**src/rtl/xor_setup_hold_sequencer_if.sv**
```systemverilog
// ---------------------------------------------------------------------------
// xor_setup_hold_sequencer_if
// Operand/result handshake bundle for xor_setup_hold_sequencer.
//   in_valid/in_ready   : operand pair handshake (producer -> sequencer)
//   in_a/in_b           : operand pair, WIDTH bits each
//   out_valid/out_ready : result handshake (sequencer -> consumer)
//   out_data            : captured XOR result, WIDTH bits
// modport master : the side that supplies operands and consumes results
// modport slave  : the sequencer itself
// ---------------------------------------------------------------------------
interface xor_setup_hold_sequencer_if #(
  parameter int WIDTH = 1
);
  logic             in_valid;
  logic             in_ready;
  logic [WIDTH-1:0] in_a;
  logic [WIDTH-1:0] in_b;
  logic             out_valid;
  logic             out_ready;
  logic [WIDTH-1:0] out_data;

  modport master (
    output in_valid, in_a, in_b, out_ready,
    input  in_ready, out_valid, out_data
  );

  modport slave (
    input  in_valid, in_a, in_b, out_ready,
    output in_ready, out_valid, out_data
  );
endinterface

```
**src/rtl/xor_setup_hold_sequencer.sv**
```systemverilog
// ---------------------------------------------------------------------------
// xor_setup_hold_sequencer
// Feeds operand pairs into a clocked XOR cell so that its setup and hold
// windows are met by construction: the operands are launched, held for
// SETUP_CYC cycles, the cell clock is pulsed for one cycle, the operands are
// held HOLD_CYC more cycles, then the cell output is captured, checked
// against the expected XOR and returned on the result handshake.
// Ports:
//   clk       : system clock, rising edge
//   rst       : synchronous reset, active high
//   bus       : operand/result handshake (slave modport)
//   xor_a/b   : drive the XOR cell inputs (registered)
//   xor_clk   : drives the XOR cell clock, one-cycle high pulse per op
//   xor_out   : XOR cell registered output
//   busy      : high whenever the sequencer is not idle
//   mismatch  : sticky flag, captured result differed from expected XOR
//   op_count  : completed result handshakes, wraps modulo 2^CNT_W
// ---------------------------------------------------------------------------
module xor_setup_hold_sequencer #(
  parameter int WIDTH     = 1,
  parameter int SETUP_CYC = 2,
  parameter int HOLD_CYC  = 1,
  parameter int CNT_W     = 8
) (
  input  logic                       clk,
  input  logic                       rst,
  xor_setup_hold_sequencer_if.slave  bus,
  output logic [WIDTH-1:0]           xor_a,
  output logic [WIDTH-1:0]           xor_b,
  output logic                       xor_clk,
  input  logic [WIDTH-1:0]           xor_out,
  output logic                       busy,
  output logic                       mismatch,
  output logic [CNT_W-1:0]           op_count
);

  // Both windows need at least one full cycle to be meaningful.
  if (SETUP_CYC < 1) begin : g_bad_setup
    $error("xor_setup_hold_sequencer: SETUP_CYC must be >= 1");
  end
  if (HOLD_CYC < 1) begin : g_bad_hold
    $error("xor_setup_hold_sequencer: HOLD_CYC must be >= 1");
  end

  localparam int CNT_MAX = (SETUP_CYC > HOLD_CYC) ? SETUP_CYC : HOLD_CYC;
  localparam int CW      = $clog2(CNT_MAX + 1);

  localparam logic [CW-1:0]    SETUP_LOAD = CW'(SETUP_CYC - 1);
  localparam logic [CW-1:0]    HOLD_LOAD  = CW'(HOLD_CYC - 1);
  localparam logic [CW-1:0]    CNT_ZERO   = CW'(32'd0);
  localparam logic [CW-1:0]    CNT_ONE    = CW'(32'd1);
  localparam logic [CNT_W-1:0] OPS_ONE    = CNT_W'(32'd1);

  localparam logic [2:0] ST_IDLE   = 3'd0;
  localparam logic [2:0] ST_SETUP  = 3'd1;
  localparam logic [2:0] ST_STROBE = 3'd2;
  localparam logic [2:0] ST_HOLD   = 3'd3;
  localparam logic [2:0] ST_RESP   = 3'd4;

  logic [2:0]       r_state;
  logic [CW-1:0]    r_cnt;
  logic [WIDTH-1:0] r_exp;
  logic [WIDTH-1:0] r_xor_a;
  logic [WIDTH-1:0] r_xor_b;
  logic             r_xor_clk;
  logic             r_out_valid;
  logic [WIDTH-1:0] r_out_data;
  logic             r_mismatch;
  logic [CNT_W-1:0] r_op_count;
  logic             w_idle;

  // Sequencer FSM plus all registered outputs.
  always_ff @(posedge clk) begin
    if (rst) begin
      r_state     <= ST_IDLE;
      r_cnt       <= CNT_ZERO;
      r_exp       <= {WIDTH{1'b0}};
      r_xor_a     <= {WIDTH{1'b0}};
      r_xor_b     <= {WIDTH{1'b0}};
      r_xor_clk   <= 1'b0;
      r_out_valid <= 1'b0;
      r_out_data  <= {WIDTH{1'b0}};
      r_mismatch  <= 1'b0;
      r_op_count  <= {CNT_W{1'b0}};
    end else begin
      case (r_state)
        ST_IDLE: begin
          // Operands are only ever sampled here, so xor_a/xor_b stay
          // frozen for the whole operation.
          if (bus.in_valid) begin
            r_xor_a <= bus.in_a;
            r_xor_b <= bus.in_b;
            r_exp   <= bus.in_a ^ bus.in_b;
            r_cnt   <= SETUP_LOAD;
            r_state <= ST_SETUP;
          end
        end
        ST_SETUP: begin
          // The clock pulse is registered, so it is raised on the edge
          // that enters STROBE and is high for exactly the STROBE cycle.
          if (r_cnt == CNT_ZERO) begin
            r_xor_clk <= 1'b1;
            r_state   <= ST_STROBE;
          end else begin
            r_cnt <= r_cnt - CNT_ONE;
          end
        end
        ST_STROBE: begin
          r_xor_clk <= 1'b0;
          r_cnt     <= HOLD_LOAD;
          r_state   <= ST_HOLD;
        end
        ST_HOLD: begin
          if (r_cnt == CNT_ZERO) begin
            r_out_data  <= xor_out;
            r_mismatch  <= r_mismatch | (xor_out != r_exp);
            r_out_valid <= 1'b1;
            r_state     <= ST_RESP;
          end else begin
            r_cnt <= r_cnt - CNT_ONE;
          end
        end
        ST_RESP: begin
          if (bus.out_ready) begin
            r_out_valid <= 1'b0;
            r_op_count  <= r_op_count + OPS_ONE;
            r_state     <= ST_IDLE;
          end
        end
        default: begin
          r_xor_clk   <= 1'b0;
          r_out_valid <= 1'b0;
          r_state     <= ST_IDLE;
        end
      endcase
    end
  end

  assign w_idle        = (r_state == ST_IDLE);
  assign bus.in_ready  = w_idle;
  assign busy          = ~w_idle;
  assign bus.out_valid = r_out_valid;
  assign bus.out_data  = r_out_data;
  assign xor_a         = r_xor_a;
  assign xor_b         = r_xor_b;
  assign xor_clk       = r_xor_clk;
  assign mismatch      = r_mismatch;
  assign op_count      = r_op_count;

endmodule

```
**src/flat_wrapper.sv**
```systemverilog
// flat-port wrapper written by rule: the top's interface ports become plain ports
module xor_setup_hold_sequencer_flat 
#(
  parameter int WIDTH     = 1,
  parameter int SETUP_CYC = 2,
  parameter int HOLD_CYC  = 1,
  parameter int CNT_W     = 8
)
  (clk, rst, xor_a, xor_b, xor_clk, xor_out, busy, mismatch, op_count, bus_in_valid, bus_in_a, bus_in_b, bus_out_ready, bus_in_ready, bus_out_valid, bus_out_data);
  xor_setup_hold_sequencer_if #(.WIDTH(WIDTH)) bus_i ();
  input  logic clk;
  input  logic rst;
  output logic [WIDTH-1:0] xor_a;
  output logic [WIDTH-1:0] xor_b;
  output logic xor_clk;
  input  logic [WIDTH-1:0] xor_out;
  output logic busy;
  output logic mismatch;
  output logic [CNT_W-1:0] op_count;
  input wire logic [$bits(bus_i.in_valid)-1:0] bus_in_valid;
  input wire logic [$bits(bus_i.in_a)-1:0] bus_in_a;
  input wire logic [$bits(bus_i.in_b)-1:0] bus_in_b;
  input wire logic [$bits(bus_i.out_ready)-1:0] bus_out_ready;
  output wire logic [$bits(bus_i.in_ready)-1:0] bus_in_ready;
  output wire logic [$bits(bus_i.out_valid)-1:0] bus_out_valid;
  output wire logic [$bits(bus_i.out_data)-1:0] bus_out_data;
  assign bus_i.in_valid = bus_in_valid;
  assign bus_i.in_a = bus_in_a;
  assign bus_i.in_b = bus_in_b;
  assign bus_i.out_ready = bus_out_ready;
  assign bus_in_ready = bus_i.in_ready;
  assign bus_out_valid = bus_i.out_valid;
  assign bus_out_data = bus_i.out_data;
  xor_setup_hold_sequencer #(.WIDTH(WIDTH), .SETUP_CYC(SETUP_CYC), .HOLD_CYC(HOLD_CYC), .CNT_W(CNT_W)) u_core (.clk(clk), .rst(rst), .bus(bus_i), .xor_a(xor_a), .xor_b(xor_b), .xor_clk(xor_clk), .xor_out(xor_out), .busy(busy), .mismatch(mismatch), .op_count(op_count));
endmodule
```
**config.mk**
```make
export PLATFORM = asap7
export DESIGN_NAME = xor_setup_hold_sequencer_flat
export DESIGN_NICKNAME = d
export VERILOG_FILES = /design/src/rtl/xor_setup_hold_sequencer_if.sv /design/src/rtl/xor_setup_hold_sequencer.sv /design/src/flat_wrapper.sv
export SDC_FILE = /design/constraint.sdc
export NUM_CORES = 1
export LEC_CHECK = 0
export BUFFER_PORTS_ARGS = -buffer_cell BUFx2_ASAP7_75t_R
export CAP_MARGIN = 20
export CORE_UTILIZATION = 58
export CORNER = WC
export CTS_CLUSTER_SIZE = 14
export DETAILED_ROUTE_END_ITERATION = 10
export PLACE_DENSITY = 0.95
export SLEW_MARGIN = 10
export SYNTH_ARGS = -nofsm -noshare
export SYNTH_HDL_FRONTEND = slang
export SYNTH_SLANG_ARGS = --single-unit
```
**constraint.sdc**
```tcl
# times in ps, capacitances in fF
create_clock -name clk -period 650 [get_ports clk]
set_clock_uncertainty 5 [all_clocks]
set_input_delay 97.5 -clock clk [delete_from_list [all_inputs] [get_ports clk]]
set_output_delay 97.5 -clock clk [all_outputs]
set_load 1 [all_outputs]
```
Word level (Yosys, flattened, before mapping)
Cells that the tools add are included.
{"block": "totals", "register_bits": 20, "word_cells": 52, "inputBits": 7, "out_inout_bits": 16}
{"block": "op_classes", "muxes": 12, "reduce_logical": 13, "n_addsub": 2, "bitwise_logic": 5, "eq_ne": 10}
{"cell": "$pmux 3 s5", "count": 1}
{"cell": "$mux 3", "count": 4}
{"cell": "$add 8x1->8 const B", "count": 1}
{"cell": "$reduce_and 2->1", "count": 4}
{"cell": "$eq 3x2->1 const B", "count": 2}
{"cell": "$ne 2x2->1 const B", "count": 3}
{"cell": "$pmux 2 s3", "count": 1}
{"cell": "$reduce_and 3->1", "count": 2}
{"cell": "$reduce_or 3->1", "count": 2}
{"cell": "$mux 2", "count": 2}
{"cell": "$ne 2x1->1 const B", "count": 2}
{"cell": "$reduce_and 4->1", "count": 1}
{"cell": "$eq 3x1->1 const B", "count": 1}
{"cell": "$eq 3x3->1 const B", "count": 1}
{"cell": "$logic_not 3->1", "count": 1}
{"cell": "$not 1->1", "count": 3}
{"cell": "$pmux 1 s3", "count": 1}
{"cell": "$reduce_bool 3->1", "count": 1}
{"cell": "$logic_not 2->1", "count": 1}
{"cell": "$mux 1", "count": 2}
{"cell": "$pmux 1 s2", "count": 1}
{"cell": "$reduce_or 2->1", "count": 1}
{"cell": "$sub 2x1->2 const B", "count": 1}
{"cell": "$ne 1x1->1", "count": 1}
{"cell": "2 further kinds", "count": 2}

Longest topological paths before layout
Gate-level depths: netlist (run 1).
{"block": "depth", "word_depth": 4, "depth_mapped": 7, "ltp_nobuf": 4}

Worst setup path after synthesis (run 1)
No wires, ideal clock.
{"block": "synth_path", "kind": "flip-flop to flip-flop", "start": "reg u_core.r_state[1]", "end": "reg u_core.r_op_count[7] (netlist: u_core.op_count[7])", "arrival_time_ps": 334.8, "slack_ps": 280.3, "n_path_buf": 1, "path_stages_with_launch": 6, "path_cell_list": "DFFHQNx1 -> NAND2x2 -> OR5x2 -> BUFx6f -> OR3x1 -> AOI21x1"}
{"block": "synth_via", "elab_chain_cells": 2}
{"element": "start, declared", "line_no": "xor_setup_hold_sequencer.sv:60", "rtl": "logic [2:0] r_state;"}
{"element": "start signal, assigned", "line_no": "xor_setup_hold_sequencer.sv:75", "rtl": "r_state <= ST_IDLE;"}
{"element": "start signal, assigned", "line_no": "xor_setup_hold_sequencer.sv:95", "rtl": "r_state <= ST_SETUP;"}
{"element": "start signal, assigned", "line_no": "xor_setup_hold_sequencer.sv:103", "rtl": "r_state <= ST_STROBE;"}
{"element": "$eq 3x3->1", "line_no": "xor_setup_hold_sequencer.sv:86", "rtl": "case (r_state)"}
{"element": "$reduce_and 2->1 (no line)"}
{"element": "end signal, assigned", "line_no": "xor_setup_hold_sequencer.sv:84", "rtl": "r_op_count <= {CNT_W{1'b0}};"}
{"element": "end signal, assigned", "line_no": "xor_setup_hold_sequencer.sv:126", "rtl": "r_op_count <= r_op_count + OPS_ONE;"}
{"element": "end, declared", "line_no": "xor_setup_hold_sequencer.sv:69", "rtl": "logic [CNT_W-1:0] r_op_count;"}
No other way between the ends.
A chain may end at the register's enable or synchronous reset.

Final worst setup path (run 1)
{"block": "layout_path", "start": "reg u_core.r_state[2]", "end": "out busy"}
{"block": "layout_via", "elab_chain_cells": 2}
{"element": "$logic_not 3->1", "line_no": "xor_setup_hold_sequencer.sv:139", "rtl": "assign w_idle = (r_state == ST_IDLE);"}
{"element": "$not 1->1", "line_no": "xor_setup_hold_sequencer.sv:141", "rtl": "assign busy = ~w_idle;"}
{"element": "end, declared", "line_no": "flat_wrapper.sv:17", "rtl": "output logic busy;"}
No other way between the ends.

==> results.sh, run 1 <==
export IMPL_path_buf_inv=2
export IMPL_clock_sinks=20
export IMPL_arrival_ps=331
export IMPL_syn_instance_count=118
export IMPL_grt_max_degree=15
export IMPL_max_clock_path_buffers=2
export IMPL_multi_input_area_sq_um=6.71
export IMPL_rr_worst_depth=4
export IMPL_cp_start_kind="flop"
export IMPL_die_h_microns=7.01
export IMPL_power_frac_clock_pct=24.2
export IMPL_crit_required_ps=548
export IMPL_clk_pin_slew_ps=52
export IMPL_core_sq_um=24.1
export IMPL_vias_per_cell=5.78
export IMPL_tns_ps=0
export IMPL_fin_crit_ps=434
export IMPL_crit_type="reg2out"
export IMPL_max_cap_viol_count=0
export IMPL_row_count=18
export IMPL_syn_to_final_growth_pct=13.2
export IMPL_drtIter0Drc=35
export IMPL_whs_path_depth=2
export IMPL_slew_violations=0
export IMPL_drt_total_wl_microns=228
export IMPL_gp_congestion=0.530
export IMPL_fmax_mhz=2310
export IMPL_crit_family="flip-flops"
export IMPL_cp_cell_sequence="AND3x1, INVx1, BUFx2"
export IMPL_drtPass1Iterations=2
export IMPL_synth_area_sq_um=14.6
export IMPL_worstMarginPinSlew_ps=130
export IMPL_nets=140
export IMPL_initial_core_util_pct=60.4
export IMPL_io_buffers=22
export IMPL_internal_power_uw=43.7
export IMPL_cts_buffers=3
export IMPL_pwr_density_cell_nw_per_um2=3620
export IMPL_dieArea_sq_um=49.2
export IMPL_slew_headroom_pct=59.5
export IMPL_io_pins=23
export IMPL_clock_latency_ps=68
export IMPL_power_uw=59.7
export IMPL_antenna_cells=0
export IMPL_combPwrFrac_pct=20.8
export IMPL_vias=971
export IMPL_final_layout_size_suffix_gt1_share_pct=40.2
export IMPL_ir_drop_mv=1.86
export IMPL_htree_levels=1
export IMPL_hold_viol_final=0
export IMPL_grtUsageTotal_pct=6.24
export IMPL_leakagePower_nw=215
export IMPL_crit_path_end_kind="primary output"
export IMPL_post_cts_resized=0
export IMPL_synth_cell_types=26
export IMPL_finalSetupViolations=0
export IMPL_status="finished clean"
export IMPL_ant_nets=0
export IMPL_cp_num_cells=3
export IMPL_syn_avg_cell_area_sq_um=0.124
export IMPL_cts_tree="done"
export IMPL_fin_ws_ps=216
export IMPL_ff_latch_area_sq_um=5.83
export IMPL_cts_hold_buf=0
export IMPL_cp_slowest_cell="DFFHQNx1"
export IMPL_drc_errors=0
export IMPL_ys_seq_area_share_pct=40.0
export IMPL_final_period_utilization_pct=66.7
export IMPL_rsz0062_at_grt="false"
export IMPL_grt_overflow=0
export IMPL_post_cts_setup_buffers=0
export IMPL_hp_class="in2reg"
export IMPL_p_switching_uw=15.7
export IMPL_grt_pass1_vias=972
export IMPL_pre_cts_ws_ps=257
export IMPL_grt_pass1_wl_microns=400
export IMPL_avgRoutedWirePerCell_microns=1.36
export IMPL_pwr_share_seq_pct=55.1
export IMPL_die_w_microns=7.01
export IMPL_switching_share_pct=26.4
export IMPL_ys_warn_count=1
export IMPL_cp_max_fo=10
export IMPL_dp_final_hpwl_microns=179
export IMPL_slowest_delay_ps=132
export IMPL_cts_root_buf="BUFx2"
export IMPL_ys_ff_latch=20
export IMPL_synth_nets=125
export IMPL_fillCellCount=121
## Yosys cell counts
library cell / instances / area [sq um]
XOR2x2: 2 / 0.321
OR4x1: 1 / 0.102
AO21x1: 4 / 0.350
AND4x1: 1 / 0.102
OAI21x1: 6 / 0.700
INVx2: 1 / 0.0583
OR3x1: 7 / 0.612
NAND2x2: 1 / 0.146
INVx1: 21 / 0.919
AOI21x1: 3 / 0.350
BUFx3: 3 / 0.262
OR5x2: 2 / 0.262
OR4x2: 1 / 0.117
NAND2x1: 4 / 0.350
BUFx6f: 2 / 0.292
XNOR2x2: 2 / 0.321
XNOR2x1: 1 / 0.175
NOR2x1: 3 / 0.262
BUFx2: 7 / 0.510
OR2x2: 2 / 0.175
DFFHQNx1: 20 / 5.83
AND2x2: 4 / 0.350
OA211x2: 6 / 0.700
AND3x1: 8 / 0.700
OA21x2: 5 / 0.510
AND3x2: 1 / 0.102
## flip-flops by register name, summed over array words and instances, names as in the netlist
register,count
u_core.xor_clk,1
u_core.bus.out_data,1
u_core.xor_b,1
u_core.xor_a,1
u_core.mismatch,1
u_core.r_cnt,2
u_core.r_exp,1
u_core.bus.out_valid,1
u_core.r_state,3
u_core.op_count,8
## cells by family after synthesis
kind of cell / count (synthesis) / synth area share (%)
xor gates and xnor gates: 5 / 5.60
AOI/OAI and AO/OA: 24 / 17.9
DFF: 20 / 40.0
buffers and inverters: 34 / 14.0
and+or+nand+nor: 35 / 22.5
## final timing paths
path                                           end  slack, ps               from
worst min-delay path             u_core.r_state[2]         53                rst
worst min register to register     u_core.mismatch         93    u_core.mismatch
worst max-delay path                          busy        216  u_core.r_state[2]
worst max register to register  u_core.op_count[7]        246  u_core.r_state[0]
## routing by layer
layer / routed length (microns) / global-route usage, % / vias to the layer above
M4: 20 / 2.36 / 16
M3: 111 / 12.8 / 49
M6: 0 / 0 / 0
M2: 83 / 12.1 / 503
M7: 0 / 0 / -
M1: - / - / 403
M5: 12 / 3.36 / 0
## layout make-up
cell class / count / share of cell area (%)
multi-input combinational: 64 / 40.6
sequential: 20 / 35.3
timing repair buffer: 22 / 9.72
tap: 36 / 6.36
inverter: 22 / 5.92
clock buffer: 4 / 2.03
## power groups by stage
stage | combinational, mW | clock [mW] | sequential (mW)
3_3_place_gp | 0.0120 | 0 | 0.0340
6_report | 0.0124 | 0.0144 | 0.0329
4_1_cts | 0.0124 | 0.0146 | 0.0328
5_1_grt | 0.0130 | 0.0157 | 0.0330
3_5_place_dp | 0.0123 | 0 | 0.0341
2_1_floorplan | 0.0113 | 0 | 0.0335
## through the flow
stage	hold WS (ps)	area, sq um	std cells	utilization (%)
finish	53.3	16.5	168	68.4
global route	49.4	16.5	168	68.4
CTS	52.2	16.5	168	68.4
detailed placement	92.4	16.2	164	67.0
global placement	89.8	16.2	164	67.0
floorplan	90.1	14.6	118	-
## placed cells by master (no fill, tap or decap), types with 2 or more instances in the layout
| master | instances |
|---|---|
| AND2x2 | 4 |
| AND3x1 | 8 |
| AO21x1 | 4 |
| AOI21x1 | 3 |
| BUFx2 | 25 |
| DFFHQNx1 | 20 |
| INVx1 | 21 |
| NAND2x1 | 4 |
| NOR2x1 | 3 |
| OA211x2 | 6 |
| OA21x2 | 5 |
| OAI21x1 | 6 |
| OR2x2 | 2 |
| OR3x1 | 7 |
| OR5x2 | 2 |
| XNOR2x2 | 2 |
| XOR2x2 | 2 |
(Power assumes the default switching activity.)
==> run 2: changes to the inputs <==
--- a/config.mk
+++ b/config.mk
@@ -7,11 +7,11 @@
 export LEC_CHECK = 0
 export BUFFER_PORTS_ARGS = -buffer_cell BUFx2_ASAP7_75t_R
 export CAP_MARGIN = 20
-export CORE_UTILIZATION = 58
+export CORE_UTILIZATION = 54
 export CORNER = WC
 export CTS_CLUSTER_SIZE = 14
 export DETAILED_ROUTE_END_ITERATION = 10
-export PLACE_DENSITY = 0.95
+export PLACE_DENSITY = 0.92
 export SLEW_MARGIN = 10
 export SYNTH_ARGS = -nofsm -noshare
 export SYNTH_HDL_FRONTEND = slang
==> constraint.sdc (replaced) <==
# times in ps, capacitances in fF
create_clock -name clk -period 450 [get_ports clk]
set_clock_uncertainty 5 [all_clocks]
set_input_delay 67.5 -clock clk [delete_from_list [all_inputs] [get_ports clk]]
set_output_delay 67.5 -clock clk [all_outputs]
set_load 1 [all_outputs]
==> run 2 against run 1 <==
Compared with the run above:
- register-to-register slack worse by 180 ps
- core utilization is 2.3 points lower
- final area is 0.27% lower
- sequential power is 43% higher
- critical path type unchanged
- sequential cell count stayed put
- wire length is 1.3% lower
- count of clock-buffer cells in the layout is 1 lower
- critical path depth is 1 higher
==> results.sh, run 2 (synthesis results as in run 1) <==
export IMPL_status="finished clean"
export IMPL_syn_to_final_growth_pct=12.9
export IMPL_post_cts_setup_buffers=0
export IMPL_cts_hold_buf=0
export IMPL_drtPass1Iterations=2
export IMPL_post_cts_resized=0
export IMPL_clk_pin_slew_ps=49
export IMPL_ant_nets=0
export IMPL_most_common_layout_cells="BUFx2 (26), INVx1 (21), DFFHQNx1 (20)"
export IMPL_grt_pass1_vias=887
export IMPL_io_pins=23
export IMPL_initial_core_util_pct=58.5
export IMPL_max_cap_viol_count=0
export IMPL_avgRoutedWirePerCell_microns=1.34
export IMPL_hold_viol_final=0
export IMPL_die_w_microns=7.20
export IMPL_slew_violations=0
export IMPL_grt_pass1_wl_microns=375
export IMPL_arrival_ps=339
export IMPL_io_buffers=22
export IMPL_drt_total_wl_microns=225
export IMPL_die_h_microns=7.20
export IMPL_crit_path_end_kind="primary output"
export IMPL_grtUsageTotal_pct=5.67
export IMPL_finalSetupViolations=0
export IMPL_clock_latency_ps=66
export IMPL_clock_sinks=20
export IMPL_final_common_cell="BUFx2"
export IMPL_cts_root_buf="BUFx2"
export IMPL_fin_crit_ps=411
export IMPL_dp_cells=165
export IMPL_rsz0062_at_grt="false"
export IMPL_design_area_sq_um=16.5
export IMPL_tns_ps=0
export IMPL_power_uw=82.5
export IMPL_max_clock_path_buffers=2
export IMPL_htree_levels=1
export IMPL_ir_drop_mv=2.62
export IMPL_crit_required_ps=378
export IMPL_vias=981
export IMPL_gp_congestion=0.519
export IMPL_largest_reg_flops=8
export IMPL_nets=141
export IMPL_cts_buffers=3
export IMPL_fin_cells=168
export IMPL_fillCellCount=124
export IMPL_worstMarginPinSlew_ps=134
export IMPL_dp_final_hpwl_microns=183
export IMPL_dieArea_sq_um=51.8
export IMPL_leakagePower_nw=214
export IMPL_row_count=18
export IMPL_hp_class="in2reg"
export IMPL_final_period_utilization_pct=91.4
export IMPL_drc_errors=0
export IMPL_core_sq_um=24.9
export IMPL_grt_max_degree=15
export IMPL_cp_start_kind="flop"
export IMPL_finish_utilization_pct=66.0
export IMPL_placed_area_sq_um=16.2
export IMPL_cts_tree="done"
export IMPL_fmax_mhz=2430
export IMPL_crit_type="reg2out"
export IMPL_pwr_density_cell_nw_per_um2=5010
export IMPL_antenna_cells=0
export IMPL_cp_max_fo=7
export IMPL_final_layout_size_suffix_gt1_share_pct=40.2
export IMPL_reg2reg_slack_ps=63
export IMPL_vias_per_cell=5.84
export IMPL_drtIter0Drc=34
export IMPL_grt_overflow=0
export IMPL_slew_headroom_pct=58.0
==> run 2: changes by cell type in the layout (fill, tap and decap cells not counted) <==
| cell | before | now |
|---|---|---|
| BUFx2 | 25 | 26 |
| BUFx4f | 1 | 0 |
==> run 2: through the flow <==
stage	hold slack [ps]	setup slack, ps
6_report	21.9	38.8
5_1_grt	21.3	29.5
4_1_cts	21.7	38.2
3_5_place_dp	90.7	70.5
3_3_place_gp	90.5	78.1
2_1_floorplan	80.0	80.3
==> run 2: final cells by class <==
type                       count  area (sq um)  area share, %
clock buffer                   3         0.219           1.33
inverter                      22         0.977           5.93
multi-input combinational     64          6.71           40.7
sequential                    20          5.83           35.4
tap                           36          1.05           6.38
timing repair buffer          23          1.68           10.2
==> run 2: worst paths after layout <==
check	from	endpoint	cells past startpoint
hold reg to reg	u_core.op_count[7]	u_core.op_count[7]	3
hold / removal	rst	u_core.op_count[7]	2
setup / recovery	u_core.r_state[0]	busy	4
setup reg to reg	u_core.r_state[1]	u_core.op_count[7]	4
==> run 2: routing by layer <==
metal | share of wire (%) | global-route usage [%] | vias to the layer above | routed length, microns
M2 | 35 | 11.6 | 503 | 79
M5 | 4.4 | 2.85 | 0 | 10
M3 | 49 | 10.8 | 59 | 111
M7 | 0 | 0 | - | 0
M4 | 11 | 2.54 | 14 | 24
M1 | - | - | 405 | -
M6 | 0 | 0 | 0 | 0
==> run 2: critical path, stage by stage (launching register included) <==
cell and delay [ps]:
DFFHQNx1 102, BUFx2 52, AND3x1 63, INVx1 21
BUFx2 33
==> run 2: report_power, final <==
| part | leakage, nW | internal [mW] | total [mW] | switching, mW |
|---|---|---|---|---|
| combinational | 159 | 0.00994 | 0.0186 | 0.00848 |
| sequential | 52.1 | 0.0449 | 0.0470 | 0.00203 |
| clock | 2.83 | 0.00541 | 0.0169 | 0.0115 |
| total | 214 | 0.0603 | 0.0825 | 0.0220 |
==> run 3: changes to the inputs <==
--- a/config.mk
+++ b/config.mk
@@ -12,6 +12,7 @@
 export CTS_CLUSTER_SIZE = 14
 export DETAILED_ROUTE_END_ITERATION = 10
 export PLACE_DENSITY = 0.92
+export SETUP_SLACK_MARGIN = 40.0
 export SLEW_MARGIN = 10
 export SYNTH_ARGS = -nofsm -noshare
 export SYNTH_HDL_FRONTEND = slang
==> run 3 against run 2 <==
Compared with the run above:
- core utilization up 0.35 points
- largest cell class unchanged
- count of clock-buffer cells in the layout unchanged
- register-to-register slack worse by 2 ps
- sequential cell count stayed put
- combinational power increased by 2%
- non-clock buffer count rose by 1
- via count fell by 0.31%
- worst setup slack better by 18 ps
==> results.sh, run 3 (synthesis results as in run 1) <==
export IMPL_cts_tree="done"
export IMPL_row_count=18
export IMPL_final_common_cell="BUFx2"
export IMPL_dp_final_hpwl_microns=183
export IMPL_final_period_utilization_pct=87.3
export IMPL_grtUsageTotal_pct=5.69
export IMPL_crit_family="flip-flops"
export IMPL_grt_overflow=0
export IMPL_busiest_layer="M2"
export IMPL_nets=142
export IMPL_most_common_layout_cells="BUFx2 (27), INVx1 (21), DFFHQNx1 (19)"
export IMPL_reg2reg_slack_ps=60
export IMPL_cp_cell_sequence="AND3x1, INVx1, BUFx2"
export IMPL_pwr_density_cell_nw_per_um2=5000
export IMPL_syn_to_final_growth_pct=13.5
export IMPL_final_layout_size_suffix_gt1_share_pct=41.4
export IMPL_crit_type="reg2out"
export IMPL_clock_sinks=20
export IMPL_die_w_microns=7.20
export IMPL_gp_congestion=0.519
export IMPL_leakagePower_nw=215
export IMPL_io_buffers=22
export IMPL_crit_required_ps=378
export IMPL_grt_pass1_wl_microns=377
export IMPL_initial_core_util_pct=58.5
export IMPL_min_from="rst"
export IMPL_grtUsagem3_pct=10.9
export IMPL_min_to="u_core.op_count[7]"
export IMPL_drc_errors=0
export IMPL_crit_path_end_kind="primary output"
export IMPL_cp_slowest_cell="DFFHQNx1"
export IMPL_max_clock_path_buffers=2
export IMPL_status="finished clean"
export IMPL_slew_headroom_pct=57.4
export IMPL_grt_max_degree=15
export IMPL_drt_total_wl_microns=228
export IMPL_clk_pin_slew_ps=49
export IMPL_slowest_delay_ps=123
export IMPL_drtIter0Drc=24
export IMPL_slew_violations=0
export IMPL_fmax_mhz=2540
export IMPL_antenna_cells=0
export IMPL_hold_viol_final=0
export IMPL_dieArea_sq_um=51.8
export IMPL_max_cap_viol_count=0
export IMPL_tns_ps=0
export IMPL_ant_nets=0
export IMPL_avgRoutedWirePerCell_microns=1.35
export IMPL_grt_pass1_vias=889
export IMPL_cp_start_kind="flop"
export IMPL_arrival_ps=321
export IMPL_cp_max_fo=6
export IMPL_reg2reg_to="u_core.op_count[7]"
export IMPL_path_buf_inv=2
export IMPL_fin_crit_ps=393
export IMPL_hp_class="in2reg"
export IMPL_die_h_microns=7.20
export IMPL_r2r_start="u_core.r_state[1]"
export IMPL_whs_path_depth=2
export IMPL_io_pins=23
export IMPL_vias=978
export IMPL_ir_drop_mv=2.68
export IMPL_clock_latency_ps=66
export IMPL_core_sq_um=24.9
export IMPL_grtUsagem4_pct=2.54
export IMPL_vias_per_cell=5.79
export IMPL_largest_reg_flops=8
export IMPL_rsz0062_at_grt="false"
export IMPL_finalSetupViolations=0
export IMPL_worstMarginPinSlew_ps=136
export IMPL_cts_buffers=3
export IMPL_rr_worst_depth=4
export IMPL_cts_root_buf="BUFx2"
export IMPL_drtPass1Iterations=2
export IMPL_grt_use_m2_pct=11.7
export IMPL_cts_hold_buf=0
export IMPL_finish_utilization_pct=66.4
export IMPL_htree_levels=1
-- run 3: changes by cell type in the layout (fill, tap and decap cells not counted), sizes merged --
cell / before / now
BUF: 26 / 27
-- run 3: layout make-up --
cell class	count	area (sq um)
inverter	22	0.977
sequential	20	5.85
fill	126	8.38
tap	36	1.05
timing repair buffer	24	1.75
clock buffer	3	0.219
multi-input combinational	64	6.71
-- run 3: routing by layer --
layer | wire length (microns) | vias up | part of all wire, %
M7 | 0 | - | 0
M2 | 80 | 500 | 35
M6 | 0 | 0 | 0
M3 | 113 | 57 | 50
M1 | - | 407 | -
M5 | 10 | 0 | 4.4
M4 | 23 | 14 | 10
-- run 3: per-stage QoR --
stage | hold slack, ps | cells | setup slack (ps) | power, mW | area (sq um)
finish | 22.0 | 169 | 57.0 | 0.0828 | 16.5
CTS | 21.7 | 169 | 46.9 | 0.0830 | 16.5
detailed placement | 90.7 | 165 | 70.5 | 0.0673 | 16.2
global placement | 90.5 | 165 | 78.1 | 0.0668 | 16.2
floorplan | 80.0 | 118 | 80.3 | 0.0646 | 14.6
global route | 21.3 | 169 | 47.8 | 0.0848 | 16.5
-- run 3: power by group --
group	total [mW]	leakage (nW)	switching [mW]	internal, mW
combinational	0.0190	160	0.00872	0.0101
clock	0.0169	2.83	0.0115	0.00541
sequential	0.0469	52.6	0.00188	0.0449
-- run 3: worst max path at each step --
stage	depth (start not counted)	end	slack, ps	startpoint
global placement	4	u_core.op_count[7]	78	u_core.r_state[1]
finish	3	busy	57	u_core.r_state[1]
detailed placement	4	u_core.op_count[7]	71	u_core.r_state[1]
global route	3	busy	48	u_core.r_state[1]
CTS	3	busy	47	u_core.r_state[2]
floorplan	5	u_core.op_count[7]	80	u_core.r_state[1]
-- run 3: timing repair --
item,in CTS,in global routing
gates resized for setup,0,1
setup buffers,1,0
endpoints found under the setup margin,1,1
-- run 3: worst reg2reg max path: cells and delay by family (launching register included) --
| kind | cells | stage delay (ps) |
|---|---|---|
| compound gates | 1 | 19 |
| flops | 1 | 123 |
| simple gates | 3 | 223 |
